`src/rtl/uart_pkg.sv`:
```
// Shared UART definitions: receiver FSM encoding, line-level framing constants
// and the baud divider calculation used by both receiver and transmitter.
package uart_pkg;

    typedef enum logic [2:0] {
        ST_IDLE      = 3'd0,
        ST_START     = 3'd1,
        ST_DATA      = 3'd2,
        ST_STOP      = 3'd3,
        ST_WAIT_HIGH = 3'd4
    } rx_state_e;

    localparam logic START_BIT = 1'b0;
    localparam logic STOP_BIT  = 1'b1;

    // Clock cycles per oversample tick, truncated.
    function automatic int unsigned DIV(input int unsigned clk_freq,
                                        input int unsigned baud,
                                        input int unsigned oversample);
        return clk_freq / (baud * oversample);
    endfunction

    function automatic logic maj3(input logic a, input logic b, input logic c);
        return (a & b) | (a & c) | (b & c);
    endfunction

endpackage

```
`src/rtl/uart_rx_tick.sv`:
```
// Free-running divider emitting a one-cycle tick every DIV_VAL clocks;
// clr restarts the period so the next tick lands DIV_VAL cycles later.
module uart_rx_tick #(
    parameter int unsigned DIV_VAL = 27
) (
    input  logic clk,
    input  logic rst,
    input  logic clr,
    output logic tick
);

    localparam int CW = (DIV_VAL > 1) ? $clog2(DIV_VAL) : 1;
    localparam logic [CW-1:0] CNT_LAST = CW'(DIV_VAL - 1);

    logic [CW-1:0] cnt_q;
    logic [CW-1:0] cnt_d;

    // Next count: clear on request or at end of period.
    always_comb begin
        cnt_d = cnt_q;
        if (clr) begin
            cnt_d = '0;
        end else if (cnt_q == CNT_LAST) begin
            cnt_d = '0;
        end else begin
            cnt_d = cnt_q + CW'(1);
        end
    end

    // Counter register.
    always_ff @(posedge clk) begin
        if (rst) begin
            cnt_q <= '0;
        end else begin
            cnt_q <= cnt_d;
        end
    end

    assign tick = (cnt_q == CNT_LAST) && !clr;

endmodule

```
`src/rtl/uart_rx.sv`:
```
// 8N1-style UART receiver: 2-flop synchronizer, 16x oversampling with a
// 3-sample majority vote per bit, start/stop validation and strobed outputs.
module uart_rx
    import uart_pkg::*;
#(
    parameter int unsigned CLK_FREQ   = 50_000_000,
    parameter int unsigned BAUD       = 115200,
    parameter int unsigned OVERSAMPLE = 16,
    parameter int unsigned DATA_BITS  = 8
) (
    input  logic                 RST_clk,
    input  logic                 RST,
    input  logic                 uart_rx_data,
    output logic [DATA_BITS-1:0] rx_data,
    output logic                 rx_valid,
    output logic                 rx_frame_err,
    output logic                 uart_busy
);

    localparam int unsigned TICK_DIV = DIV(CLK_FREQ, BAUD, OVERSAMPLE);
    localparam int SW = $clog2(OVERSAMPLE);
    localparam int BW = $clog2(DATA_BITS + 1);
    localparam logic [SW-1:0] S_LO   = SW'(OVERSAMPLE / 2 - 1);
    localparam logic [SW-1:0] S_MID  = SW'(OVERSAMPLE / 2);
    localparam logic [SW-1:0] S_HI   = SW'(OVERSAMPLE / 2 + 1);
    localparam logic [SW-1:0] S_LAST = SW'(OVERSAMPLE - 1);
    localparam logic [BW-1:0] B_LAST = BW'(DATA_BITS - 1);

    rx_state_e            state_q, state_d;
    logic [1:0]           sync_q, sync_d;
    logic [SW-1:0]        samp_q, samp_d;
    logic [BW-1:0]        bit_q, bit_d;
    logic                 smp_lo_q, smp_lo_d;
    logic                 smp_mid_q, smp_mid_d;
    logic [DATA_BITS-1:0] shift_q, shift_d;
    logic [DATA_BITS-1:0] data_q, data_d;
    logic                 valid_q, valid_d;
    logic                 ferr_q, ferr_d;
    logic                 busy_q, busy_d;
    logic                 rx_s;
    logic                 vote_s;
    logic                 tick_s;
    logic                 clr_s;

    assign rx_s   = sync_q[1];
    assign vote_s = maj3(smp_lo_q, smp_mid_q, rx_s);

    uart_rx_tick #(
        .DIV_VAL (TICK_DIV)
    ) u_tick (
        .clk  (RST_clk),
        .rst  (RST),
        .clr  (clr_s),
        .tick (tick_s)
    );

    // State and datapath registers; reset abandons any frame in flight.
    always_ff @(posedge RST_clk) begin
        if (RST) begin
            state_q   <= ST_IDLE;
            sync_q    <= 2'b11;
            samp_q    <= '0;
            bit_q     <= '0;
            smp_lo_q  <= 1'b1;
            smp_mid_q <= 1'b1;
            shift_q   <= '0;
            data_q    <= '0;
            valid_q   <= 1'b0;
            ferr_q    <= 1'b0;
            busy_q    <= 1'b0;
        end else begin
            state_q   <= state_d;
            sync_q    <= sync_d;
            samp_q    <= samp_d;
            bit_q     <= bit_d;
            smp_lo_q  <= smp_lo_d;
            smp_mid_q <= smp_mid_d;
            shift_q   <= shift_d;
            data_q    <= data_d;
            valid_q   <= valid_d;
            ferr_q    <= ferr_d;
            busy_q    <= busy_d;
        end
    end

    // Next-state logic; decisions are taken on the tick that carries sample OS/2+1.
    always_comb begin
        state_d = state_q;
        case (state_q)
            ST_IDLE: begin
                if (rx_s == START_BIT) state_d = ST_START;
                else                   state_d = ST_IDLE;
            end
            ST_START: begin
                if (tick_s && (samp_q == S_HI) && (vote_s != START_BIT)) state_d = ST_IDLE;
                else if (tick_s && (samp_q == S_LAST))                    state_d = ST_DATA;
                else                                                      state_d = ST_START;
            end
            ST_DATA: begin
                if (tick_s && (samp_q == S_LAST) && (bit_q == B_LAST)) state_d = ST_STOP;
                else                                                   state_d = ST_DATA;
            end
            ST_STOP: begin
                if (tick_s && (samp_q == S_HI)) begin
                    state_d = (vote_s == STOP_BIT) ? ST_IDLE : ST_WAIT_HIGH;
                end else begin
                    state_d = ST_STOP;
                end
            end
            ST_WAIT_HIGH: begin
                if (rx_s == STOP_BIT) state_d = ST_IDLE;
                else                  state_d = ST_WAIT_HIGH;
            end
            default: state_d = ST_IDLE;
        endcase
    end

    // Datapath and strobes; busy follows the next state so it is low in the strobe cycle.
    always_comb begin
        sync_d    = {sync_q[0], uart_rx_data};
        samp_d    = samp_q;
        bit_d     = bit_q;
        smp_lo_d  = smp_lo_q;
        smp_mid_d = smp_mid_q;
        shift_d   = shift_q;
        data_d    = data_q;
        valid_d   = 1'b0;
        ferr_d    = 1'b0;
        clr_s     = 1'b0;
        busy_d    = (state_d != ST_IDLE);
        case (state_q)
            ST_IDLE, ST_WAIT_HIGH: begin
                samp_d = '0;
                bit_d  = '0;
                clr_s  = (state_q == ST_IDLE) && (rx_s == START_BIT);
            end
            ST_START, ST_DATA, ST_STOP: begin
                if (tick_s) begin
                    samp_d = (samp_q == S_LAST) ? '0 : samp_q + SW'(1);
                    if (samp_q == S_LO)  smp_lo_d  = rx_s;
                    else                 smp_lo_d  = smp_lo_q;
                    if (samp_q == S_MID) smp_mid_d = rx_s;
                    else                 smp_mid_d = smp_mid_q;
                    if ((state_q == ST_DATA) && (samp_q == S_HI)) begin
                        shift_d = {vote_s, shift_q[DATA_BITS-1:1]};
                    end else begin
                        shift_d = shift_q;
                    end
                    if ((state_q == ST_DATA) && (samp_q == S_LAST)) bit_d = bit_q + BW'(1);
                    else                                           bit_d = bit_q;
                    if ((state_q == ST_STOP) && (samp_q == S_HI)) begin
                        valid_d = (vote_s == STOP_BIT);
                        ferr_d  = (vote_s != STOP_BIT);
                        data_d  = (vote_s == STOP_BIT) ? shift_q : data_q;
                    end else begin
                        valid_d = 1'b0;
                        ferr_d  = 1'b0;
                        data_d  = data_q;
                    end
                end else begin
                    samp_d = samp_q;
                end
            end
            default: begin
                samp_d = '0;
                bit_d  = '0;
            end
        endcase
    end

    assign rx_data      = data_q;
    assign rx_valid     = valid_q;
    assign rx_frame_err = ferr_q;
    assign uart_busy    = busy_q;

endmodule
```
`config.mk`:
```
export PLATFORM = asap7
export DESIGN_NAME = uart_rx
export DESIGN_NICKNAME = d
export VERILOG_FILES = /design/src/rtl/uart_pkg.sv /design/src/rtl/uart_rx_tick.sv /design/src/rtl/uart_rx.sv
export SDC_FILE = /design/constraint.sdc
export NUM_CORES = 1
export LEC_CHECK = 0
export BUFFER_PORTS_ARGS = -buffer_cell BUFx4_ASAP7_75t_R
export CORE_ASPECT_RATIO = 0.7
export CORE_MARGIN = 1.5
export CORE_UTILIZATION = 35
export CORNER = TC
export DETAILED_ROUTE_END_ITERATION = 10
export HOLD_SLACK_MARGIN = 6.0
export PLACE_DENSITY = 0.51
export SYNTH_ARGS = -nofsm -noshare
export SYNTH_HDL_FRONTEND = slang
export SYNTH_SLANG_ARGS = --single-unit
```
`constraint.sdc`:
```
# times in ps, capacitances in fF
create_clock -name RST_clk -period 380 [get_ports RST_clk]
set_clock_uncertainty 10 [all_clocks]
set_input_delay 57 -clock RST_clk [delete_from_list [all_inputs] [get_ports RST_clk]]
set_output_delay 57 -clock RST_clk [all_outputs]
set_load 1 [all_outputs]
```
==> results of run 1 <==
-- state kept, by name, indices dropped and copies added (netlist names) --
signal / flops
bit_q: 4
rx_data: 8
rx_frame_err: 1
rx_valid: 1
samp_q: 4
shift_q: 8
smp_lo_q: 1
smp_mid_q: 1
state_q: 3
sync_q: 2
u_tick.cnt_q: 5
uart_busy: 1
-- cell families (layout without fill, tap and decap cells) --
kind of cell	after synthesis	in the layout
and+or+nand+nor	77	77
buffers and inverters	42	59
DFF	39	39
AOI/OAI and AO/OA	27	27
xor gates and xnor gates	6	6
adders and majority gates	2	2
-- final cells by class --
| cell class | count | area, µm² | share of cell area |
|---|---|---|---|
| Tap cell | 50 | 1.46 | 0.0520 |
| Clock buffer | 6 | 0.481 | 0.0172 |
| Sequential cell | 39 | 11.4 | 0.406 |
| Clock inverter | 2 | 0.190 | 0.00676 |
| Timing Repair Buffer | 18 | 1.76 | 0.0629 |
| Inverter | 33 | 1.44 | 0.0515 |
| Multi-Input combinational cell | 112 | 11.3 | 0.404 |
-- power by group through the flow --
| stage | sequential (mW) | combinational (mW) | clock [mW] |
|---|---|---|---|
| 2_1_floorplan | 0.129 | 0.00591 | 0 |
| 3_3_place_gp | 0.129 | 0.00790 | 0 |
| 3_5_place_dp | 0.129 | 0.00786 | 0 |
| 4_1_cts | 0.123 | 0.00790 | 0.0665 |
| 5_1_grt | 0.123 | 0.00832 | 0.0707 |
| 6_report | 0.123 | 0.00787 | 0.0647 |
-- cell usage after synthesis --
cell and number:
OA21x2 1, BUFx2 7, OR4x2 1, OR4x1 6, INVx1 33, NAND2x1 25
MAJx2 2, OR5x2 2, AND2x2 10, AO21x1 4, XOR2x2 4, AND3x1 9
DFFHQNx1 39, OR2x2 5, AND4x2 1, AND4x1 2, XNOR2x2 2, NOR2x1 3
OR5x1 3, BUFx6f 1, OA211x2 17, BUFx12f 1, OR3x1 10, OAI21x1 5
-- how the worst max path moves through the flow --
stage	startpoint	endpoint	slack (ps)	depth (start not counted)
finish	u_tick.cnt_q[0]	rx_data[4]	52	6
global route	state_q[1]	rx_data[7]	41	6
detailed placement	sync_q[1]	rx_data[4]	53	6
floorplan	state_q[0]	rx_data[3]	41	8
global placement	sync_q[1]	rx_data[7]	59	6
CTS	state_q[1]	rx_data[4]	51	6
-- cells in the final DEF, fill, tap and decap left out, drive strengths merged --
| cell | n |
|---|---|
| NAND2 | 25 |
| XNOR2 | 2 |
| DFFHQN | 39 |
| AND3 | 9 |
| BUF | 24 |
| AO21 | 4 |
| XOR2 | 4 |
| OA211 | 17 |
| INV | 35 |
| AND2 | 10 |
| OA21 | 1 |
| AND4 | 3 |
| OR4 | 7 |
| NOR2 | 3 |
| OR5 | 5 |
| OAI21 | 5 |
| OR2 | 5 |
| OR3 | 10 |
| MAJ | 2 |
-- through the flow --
| stage | hold WS, ps | setup slack, ps | instances |
|---|---|---|---|
| final | 14.2 | 51.6 | 260 |
| after global routing | 9.17 | 40.7 | 260 |
| after CTS | 12.6 | 51.3 | 260 |
| after detailed placement | 36.6 | 52.8 | 252 |
| after global placement | 36.1 | 58.7 | 252 |
| after floorplan | 35.7 | 41.0 | 193 |
-- metal layers --
layer  global-route usage  part of all wire  vias up
M7                      0                 0        -
M6                      0                 0        0
M5                 0.0184             0.029        0
M4                 0.0131             0.068       12
M3                 0.0602              0.38       70
M2                  0.103              0.52      841
M1                      -                 -      668
==> impl_metrics.toml, run 1 <==
[logic_synthesis]
yosys.area.top_type_share = 0.454
synth_seq_cells = 39
yosys.area_share.xor_xnor = 0.0384
synth_cells = 193
synth_nets = 196
yosysTopAreaCell = "DFFHQNx1"
yosys.area_share.simple = 0.283
avgSynthCellArea_um2 = 0.130
yosys_warnings = 1
ys_seq_area_frac = 0.454
ys_top_cells_by_area = "DFFHQNx1 45%, NAND2x1 8.7%, OA211x2 7.9%"
synth_fa_ha_area_frac = 0.0105
syn_area_um2 = 25.1
ys_types = 24
synth_comb_area_leader = "simple AND/OR/NAND/NOR gates"
synth_compound_area_frac = 0.120

[power_and_ir_drop]
power_leakage_nw = 27.3
p_per_area_nw_per_um2 = 6980
power_frac_clock = 0.331
p_int_mw = 0.147
p_sw_frac = 0.249
fin_total_pwr_mw = 0.196
p_sw_mw = 0.0488
ir_drop_uv = 2280
seq_power_share = 0.629
pwr-share-comb = 0.040

[setup_path]
arrival_ps = 363
critPathMaxFanout = 14
slowest_stage = "DFFHQNx1"
cp_top_family = "simple AND/OR/NAND/NOR gates"
path_buf_inv = 1
timing.rr.end = "rx_data[4]"
cp.required_ps = 414
r2r_cells = 6
end_kind = "flip-flop"
path_class = "flip-flop to flip-flop"
r2r_start = "u_tick.cnt_q[0]"
regToRegSetupSlack_ps = 52
start_kind = "flip-flop"
cp_cell_sequence = "INVx1, OR5x1, OR5x2, OR2x2, NAND2x1, OA211x2"
cp_slowest_stage_delay_ps = 72

[sta]
slew_headroom = 0.571
finalCritPeriodShare = 0.864
tightestPinTransition_ps = 137
final.setup.tns_ps = 0
finalCriticalPeriod_ps = 328
setup_violations = 0
slew_viol_final = 0
fmax_mhz = 3050
rsz0062_at_grt = "false"
finalHoldViolations = 0

[hold_path]
whs_path_depth = 2
whs_endpoint = "sync_q[0]"
min-delay-start = "uart_rx_data"
holdCritPathClass = "input port to flip-flop"

[cts]
clock_latency_ps = 55
hold_buffers = 0
cts_tree = "done"
cts_resized = 0
clkSinkCount = 39
cts.clk_slew.worst_paths_ps = 40
cts_root_buf = "BUFx2"
clock_path_buffers = 2
cts_buffers = 5
postCtsSetupBuffers = 0
cts_max_level = 2

[cells_and_area]
n_antenna_cell = 0
final_area_um2 = 28.0
fin_nets = 212
filler_cell_count = 336
final_core_util = 0.411
area_growth_pct = 11.9
drive_gt1_frac = 0.338

[die]
fp.dieH_um = 10.1
fp-row-count = 25
ios = 14
start_util = 0.368
die-area_um2 = 132
dieWidth_um = 13.1
core_um2 = 68.2

[place]
placed_area_um2 = 27.4
gp_congestion = 0.522
dp_hpwl_um = 305
portBuffers = 13

[route]
drtIter0Drc = 41
drt_wl_total_um = 409
vias = 1591
ant_nets = 0
firstDrtPassIters = 4
wl_m2_um = 214
viasPerCell = 6.12
m4_length_um = 28
wl_m3_um = 154
route.detailed.drc = 0
routedWlPerCell_um = 1.57

[global_route]
grt_pass1_wl_um = 677
grt_pass1_vias = 1470
grt_util_all_layers = 0.0396
grt_max_degree = 18
overflow = 0

[run_status]
outcome = "completed"

[job]
cap_violations = 0
No activity file was read; power rests on OpenSTA's default activity.
==> run 2, diff against run 1 <==
Settings changed: CORE_ASPECT_RATIO 0.7 to 0.75.
==> run 2 against run 1 <==
Non-clock buffer count is 1 lower. Sequential power hardly changed. Register-to-register slack worse by 18 ps. Clock power is 1% lower. Largest cell class unchanged. Largest power group unchanged.
==> impl_metrics.toml, run 2 (synthesis results as in run 1) <==
[cells_and_area]
drive_gt1_frac = 0.335
fin_nets = 211
final_core_util = 0.410
final_cell_mix = "39 x DFFHQNx1, 33 x INVx1, 25 x NAND2x1"
area_growth_pct = 11.8
n_antenna_cell = 0
mostFrequentLayoutCell = "DFFHQNx1"

[global_route]
grt_pass1_vias = 1469
use_m2 = 0.100
grtUsagem3 = 0.0613
grt_pass1_wl_um = 669
grt_util_all_layers = 0.0387
use_m4 = 0.0183
grt_max_degree = 17
busiest_layer = "M2"
overflow = 0

[place]
pre_cts_ws_ps = 37.7
gp_congestion = 0.523
portBuffers = 13
dp_hpwl_um = 297

[setup_path]
end_kind = "flip-flop"
slowest_stage = "OR5x2"
regToRegSetupSlack_ps = 34
cp.required_ps = 411
cp_cell_sequence = "INVx1, OR5x1, OR5x2, OR2x2, NAND2x1, OA211x2"
cp_slowest_stage_delay_ps = 72
path_class = "flip-flop to flip-flop"
arrival_ps = 377
critPathMaxFanout = 14
start_kind = "flip-flop"

[route]
drt_wl_total_um = 391
drtIter0Drc = 28
route.detailed.drc = 0
vias = 1577
routedWlPerCell_um = 1.50
wl_m2_um = 195
ant_nets = 0
viasPerCell = 6.04
wl_m3_um = 157
firstDrtPassIters = 2
m4_length_um = 31

[cts]
postCtsSetupBuffers = 0
hold_buffers = 0
clock_latency_ps = 53
clkSinkCount = 39
cts_root_buf = "BUFx2"
cts_buffers = 5
cts.clk_slew.worst_paths_ps = 34
cts_max_level = 2
clock_path_buffers = 2
cts_tree = "done"
cts_resized = 0

[sta]
finalCritPeriodShare = 0.911
rsz0062_at_grt = "false"
fmax_mhz = 2890
setup_violations = 0
finalCriticalPeriod_ps = 346
tightestPinTransition_ps = 141
final.setup.tns_ps = 0
slew_headroom = 0.560
setup_ws_ps = 33.8
fin_hold_ws_ps = 19.0
slew_viol_final = 0
finalHoldViolations = 0

[die]
ios = 14
fp-row-count = 26
die-area_um2 = 132
fp.dieH_um = 10.3
core_um2 = 68.2
dieWidth_um = 12.8
start_util = 0.367

[job]
cap_violations = 0

[power_and_ir_drop]
fin_total_pwr_mw = 0.195
power_leakage_nw = 27.1
ir_drop_uv = 1480
p_per_area_nw_per_um2 = 6960

[run_status]
outcome = "completed"

[hold_path]
holdCritPathClass = "input port to flip-flop"
## run 2: cell types whose count changed in the layout (fill, tap and decap cells not counted)
cell    change
BUFx2       +1
BUFx3       -1
BUFx4f      +1
INVx3       -1
INVx6       -1
## run 2: report_power, final
group	internal (mW)	switching, mW	leakage, nW
registers	0.122	0.00116	8.54
logic	0.00376	0.00408	17.8
clock network	0.0255	0.0384	0.682
## run 2: final cells by class
cell class                      instances  area, µm²
Clock buffer                            8      0.671
Fill cell                             333       40.2
Inverter                               33       1.44
Multi-Input combinational cell        112       11.3
Sequential cell                        39       11.4
Tap cell                               52       1.52
Timing Repair Buffer                   17       1.68
## run 2: final timing paths
kind | startpoint | endpoint | cells after the start
setup / recovery | u_tick.cnt_q[0] | rx_data[5] | 6
hold / removal | RST | smp_mid_q | 2
setup reg to reg | u_tick.cnt_q[0] | rx_data[5] | 6
hold reg to reg | sync_q[0] | sync_q[1] | 1
## run 2: routing by layer
layer  part of all wire  up-vias
M7                    0        -
M6                    0        0
M5                0.018        0
M4                0.079       13
M3                 0.40       55
M2                 0.50      843
M1                    -      666
## run 2: critical path: cells and delay by family (launching register included)
family / cells / cell delay (ps)
buffers and inverters: 1 / 17
AOI/OAI and AO/OA: 1 / 28
DFF: 1 / 71
and+or+nand+nor: 4 / 205
## run 2: per-stage QoR
step | cells | instance area [µm²]
2_1_floorplan | 193 | 25.1
3_3_place_gp | 253 | 27.3
3_5_place_dp | 253 | 27.3
4_1_cts | 261 | 28.0
5_1_grt | 261 | 28.0
6_report | 261 | 28.0
==> run 3, diff against run 2 <==
Settings changed: CTS_BUF_LIST set to BUFx8_ASAP7_75t_R.
Clock period 380 ps to 370 ps, I/O delays scaled along.
==> run 3 against run 2 <==
Worst hold slack improved by 8.8 ps. Non-clock buffer count rose by 2. Cell area is 2.4% higher. Sequential share of layout area fell by 0.97 points. Via count grew 1.4%. Worst setup slack got worse by 3.6 ps. Clock power increased by 58%. Critical path depth stayed put. Register-to-register slack lost 4 ps. Utilization is 1.0 points higher. Critical path type unchanged. Highest routed layer unchanged.
==> impl_metrics.toml, run 3 (synthesis results as in run 1) <==
[run_status]
outcome = "completed"

[cts]
hold_buffers = 0
clock_path_buffers = 2
clock_latency_ps = 48
cts_root_buf = "BUFx8"
cts.clk_slew.worst_paths_ps = 16
cts_max_level = 2
cts_tree = "done"
cts_buffers = 5
cts_resized = 0
clkSinkCount = 39
postCtsSetupBuffers = 0

[setup_path]
r2r_cells = 6
r2r_start = "u_tick.cnt_q[2]"
cp_slowest_stage_delay_ps = 74
regToRegSetupSlack_ps = 30
cp.required_ps = 396
path_class = "flip-flop to flip-flop"
cp_cell_sequence = "INVx1, OR5x1, OR5x2, OR2x2, NAND2x1, OA211x2"
slowest_stage = "OR5x1"
critPathMaxFanout = 14
endpoint = "rx_data[7]"
end_kind = "flip-flop"
timing.rr.end = "rx_data[7]"
critPathLaunch = "u_tick.cnt_q[2]"
arrival_ps = 366
start_kind = "flip-flop"

[route]
vias = 1599
routedWlPerCell_um = 1.52
viasPerCell = 6.08
drt_wl_total_um = 399
ant_nets = 0
firstDrtPassIters = 2
route.detailed.drc = 0
drtIter0Drc = 38

[place]
portBuffers = 13
gp_congestion = 0.521
placed_area_um2 = 27.5
dp_hpwl_um = 296
dp.cells = 255

[power_and_ir_drop]
p_per_area_nw_per_um2 = 8270
fin_total_pwr_mw = 0.237
pwr-share-comb = 0.037
power_frac_clock = 0.425
p_sw_mw = 0.0494
p_sw_frac = 0.208
p_int_mw = 0.188
ir_drop_uv = 2340
seq_power_share = 0.539
power_leakage_nw = 28.3

[global_route]
grt_pass1_wl_um = 665
grt_max_degree = 17
use_m4 = 0.0174
busiest_layer = "M2"
grtUsagem3 = 0.0609
use_m2 = 0.0983
grt_pass1_vias = 1457
grt_util_all_layers = 0.0382
overflow = 0

[sta]
finalHoldViolations = 0
rsz0062_at_grt = "false"
finalCritPeriodShare = 0.918
slew_viol_final = 0
finalCriticalPeriod_ps = 340
tightestPinTransition_ps = 73.1
final.setup.tns_ps = 0
slew_headroom = 0.771
fin_hold_ws_ps = 27.7
setup_violations = 0
fmax_mhz = 2940

[cells_and_area]
drive_gt1_frac = 0.341
multiInputGateArea_um2 = 11.3
final_cells = 263
seqCellArea_um2 = 11.4
final_area_um2 = 28.7
n_antenna_cell = 0
area_growth_pct = 14.5
mostFrequentLayoutCell = "DFFHQNx1"
fin_nets = 213
final_cell_mix = "39 x DFFHQNx1, 33 x INVx1, 25 x NAND2x1"
filler_cell_count = 330

[die]
dieWidth_um = 12.8
fp.dieH_um = 10.3
core_um2 = 68.2
start_util = 0.367
die-area_um2 = 132
fp-row-count = 26
ios = 14

[job]
cap_violations = 0

[hold_path]
holdCritPathClass = "input port to flip-flop"
whs_path_depth = 2
min-delay-start = "uart_rx_data"
-- run 3: cell count changes in the layout (fill, tap and decap cells not counted), sizes merged --
cell / change
INV: +2
-- run 3: area by class of cell --
type	instances	area share
inverters	33	0.0503
repair buffers	19	0.0645
well taps	52	0.0528
clock buffers	6	0.0366
clock inverters	2	0.00457
flip-flops and latches	39	0.396
multi-input cells	112	0.395
-- run 3: critical path, delay by kind of cell, from the launching register on --
kind | cells | cell delay (ps)
compound gates | 1 | 28
buf+inv | 1 | 14
simple gates | 4 | 213
flops | 1 | 59
-- run 3: how the worst min path moves through the flow --
stage,end,slack [ps]
6_report,sync_q[0],28
3_5_place_dp,sync_q[1],37
3_3_place_gp,sync_q[1],36
5_1_grt,sync_q[0],26
2_1_floorplan,sync_q[1],36
4_1_cts,sync_q[0],27
-- run 3: per-layer routing --
layer,part of all wire,routed length (µm)
M7,0,0
M6,0,0
M5,0.018,7
M4,0.078,31
M3,0.40,159
M2,0.50,200
-- run 3: power groups by stage --
| stage | sequential [mW] | clock [mW] | combinational [mW] |
|---|---|---|---|
| floorplan | 0.132 | 0 | 0.00607 |
| global placement | 0.132 | 0 | 0.00868 |
| detailed placement | 0.132 | 0 | 0.00876 |
| CTS | 0.128 | 0.103 | 0.00878 |
| global route | 0.128 | 0.106 | 0.00923 |
| finish | 0.128 | 0.101 | 0.00872 |
-- run 3: stage by stage --
| step | setup slack [ps] | util |
|---|---|---|
| after floorplan | 31.0 | - |
| after global placement | 35.8 | 0.403 |
| after detailed placement | 31.8 | 0.403 |
| after CTS | 34.9 | 0.421 |
| after global routing | 21.3 | 0.421 |
| final | 30.2 | 0.421 |
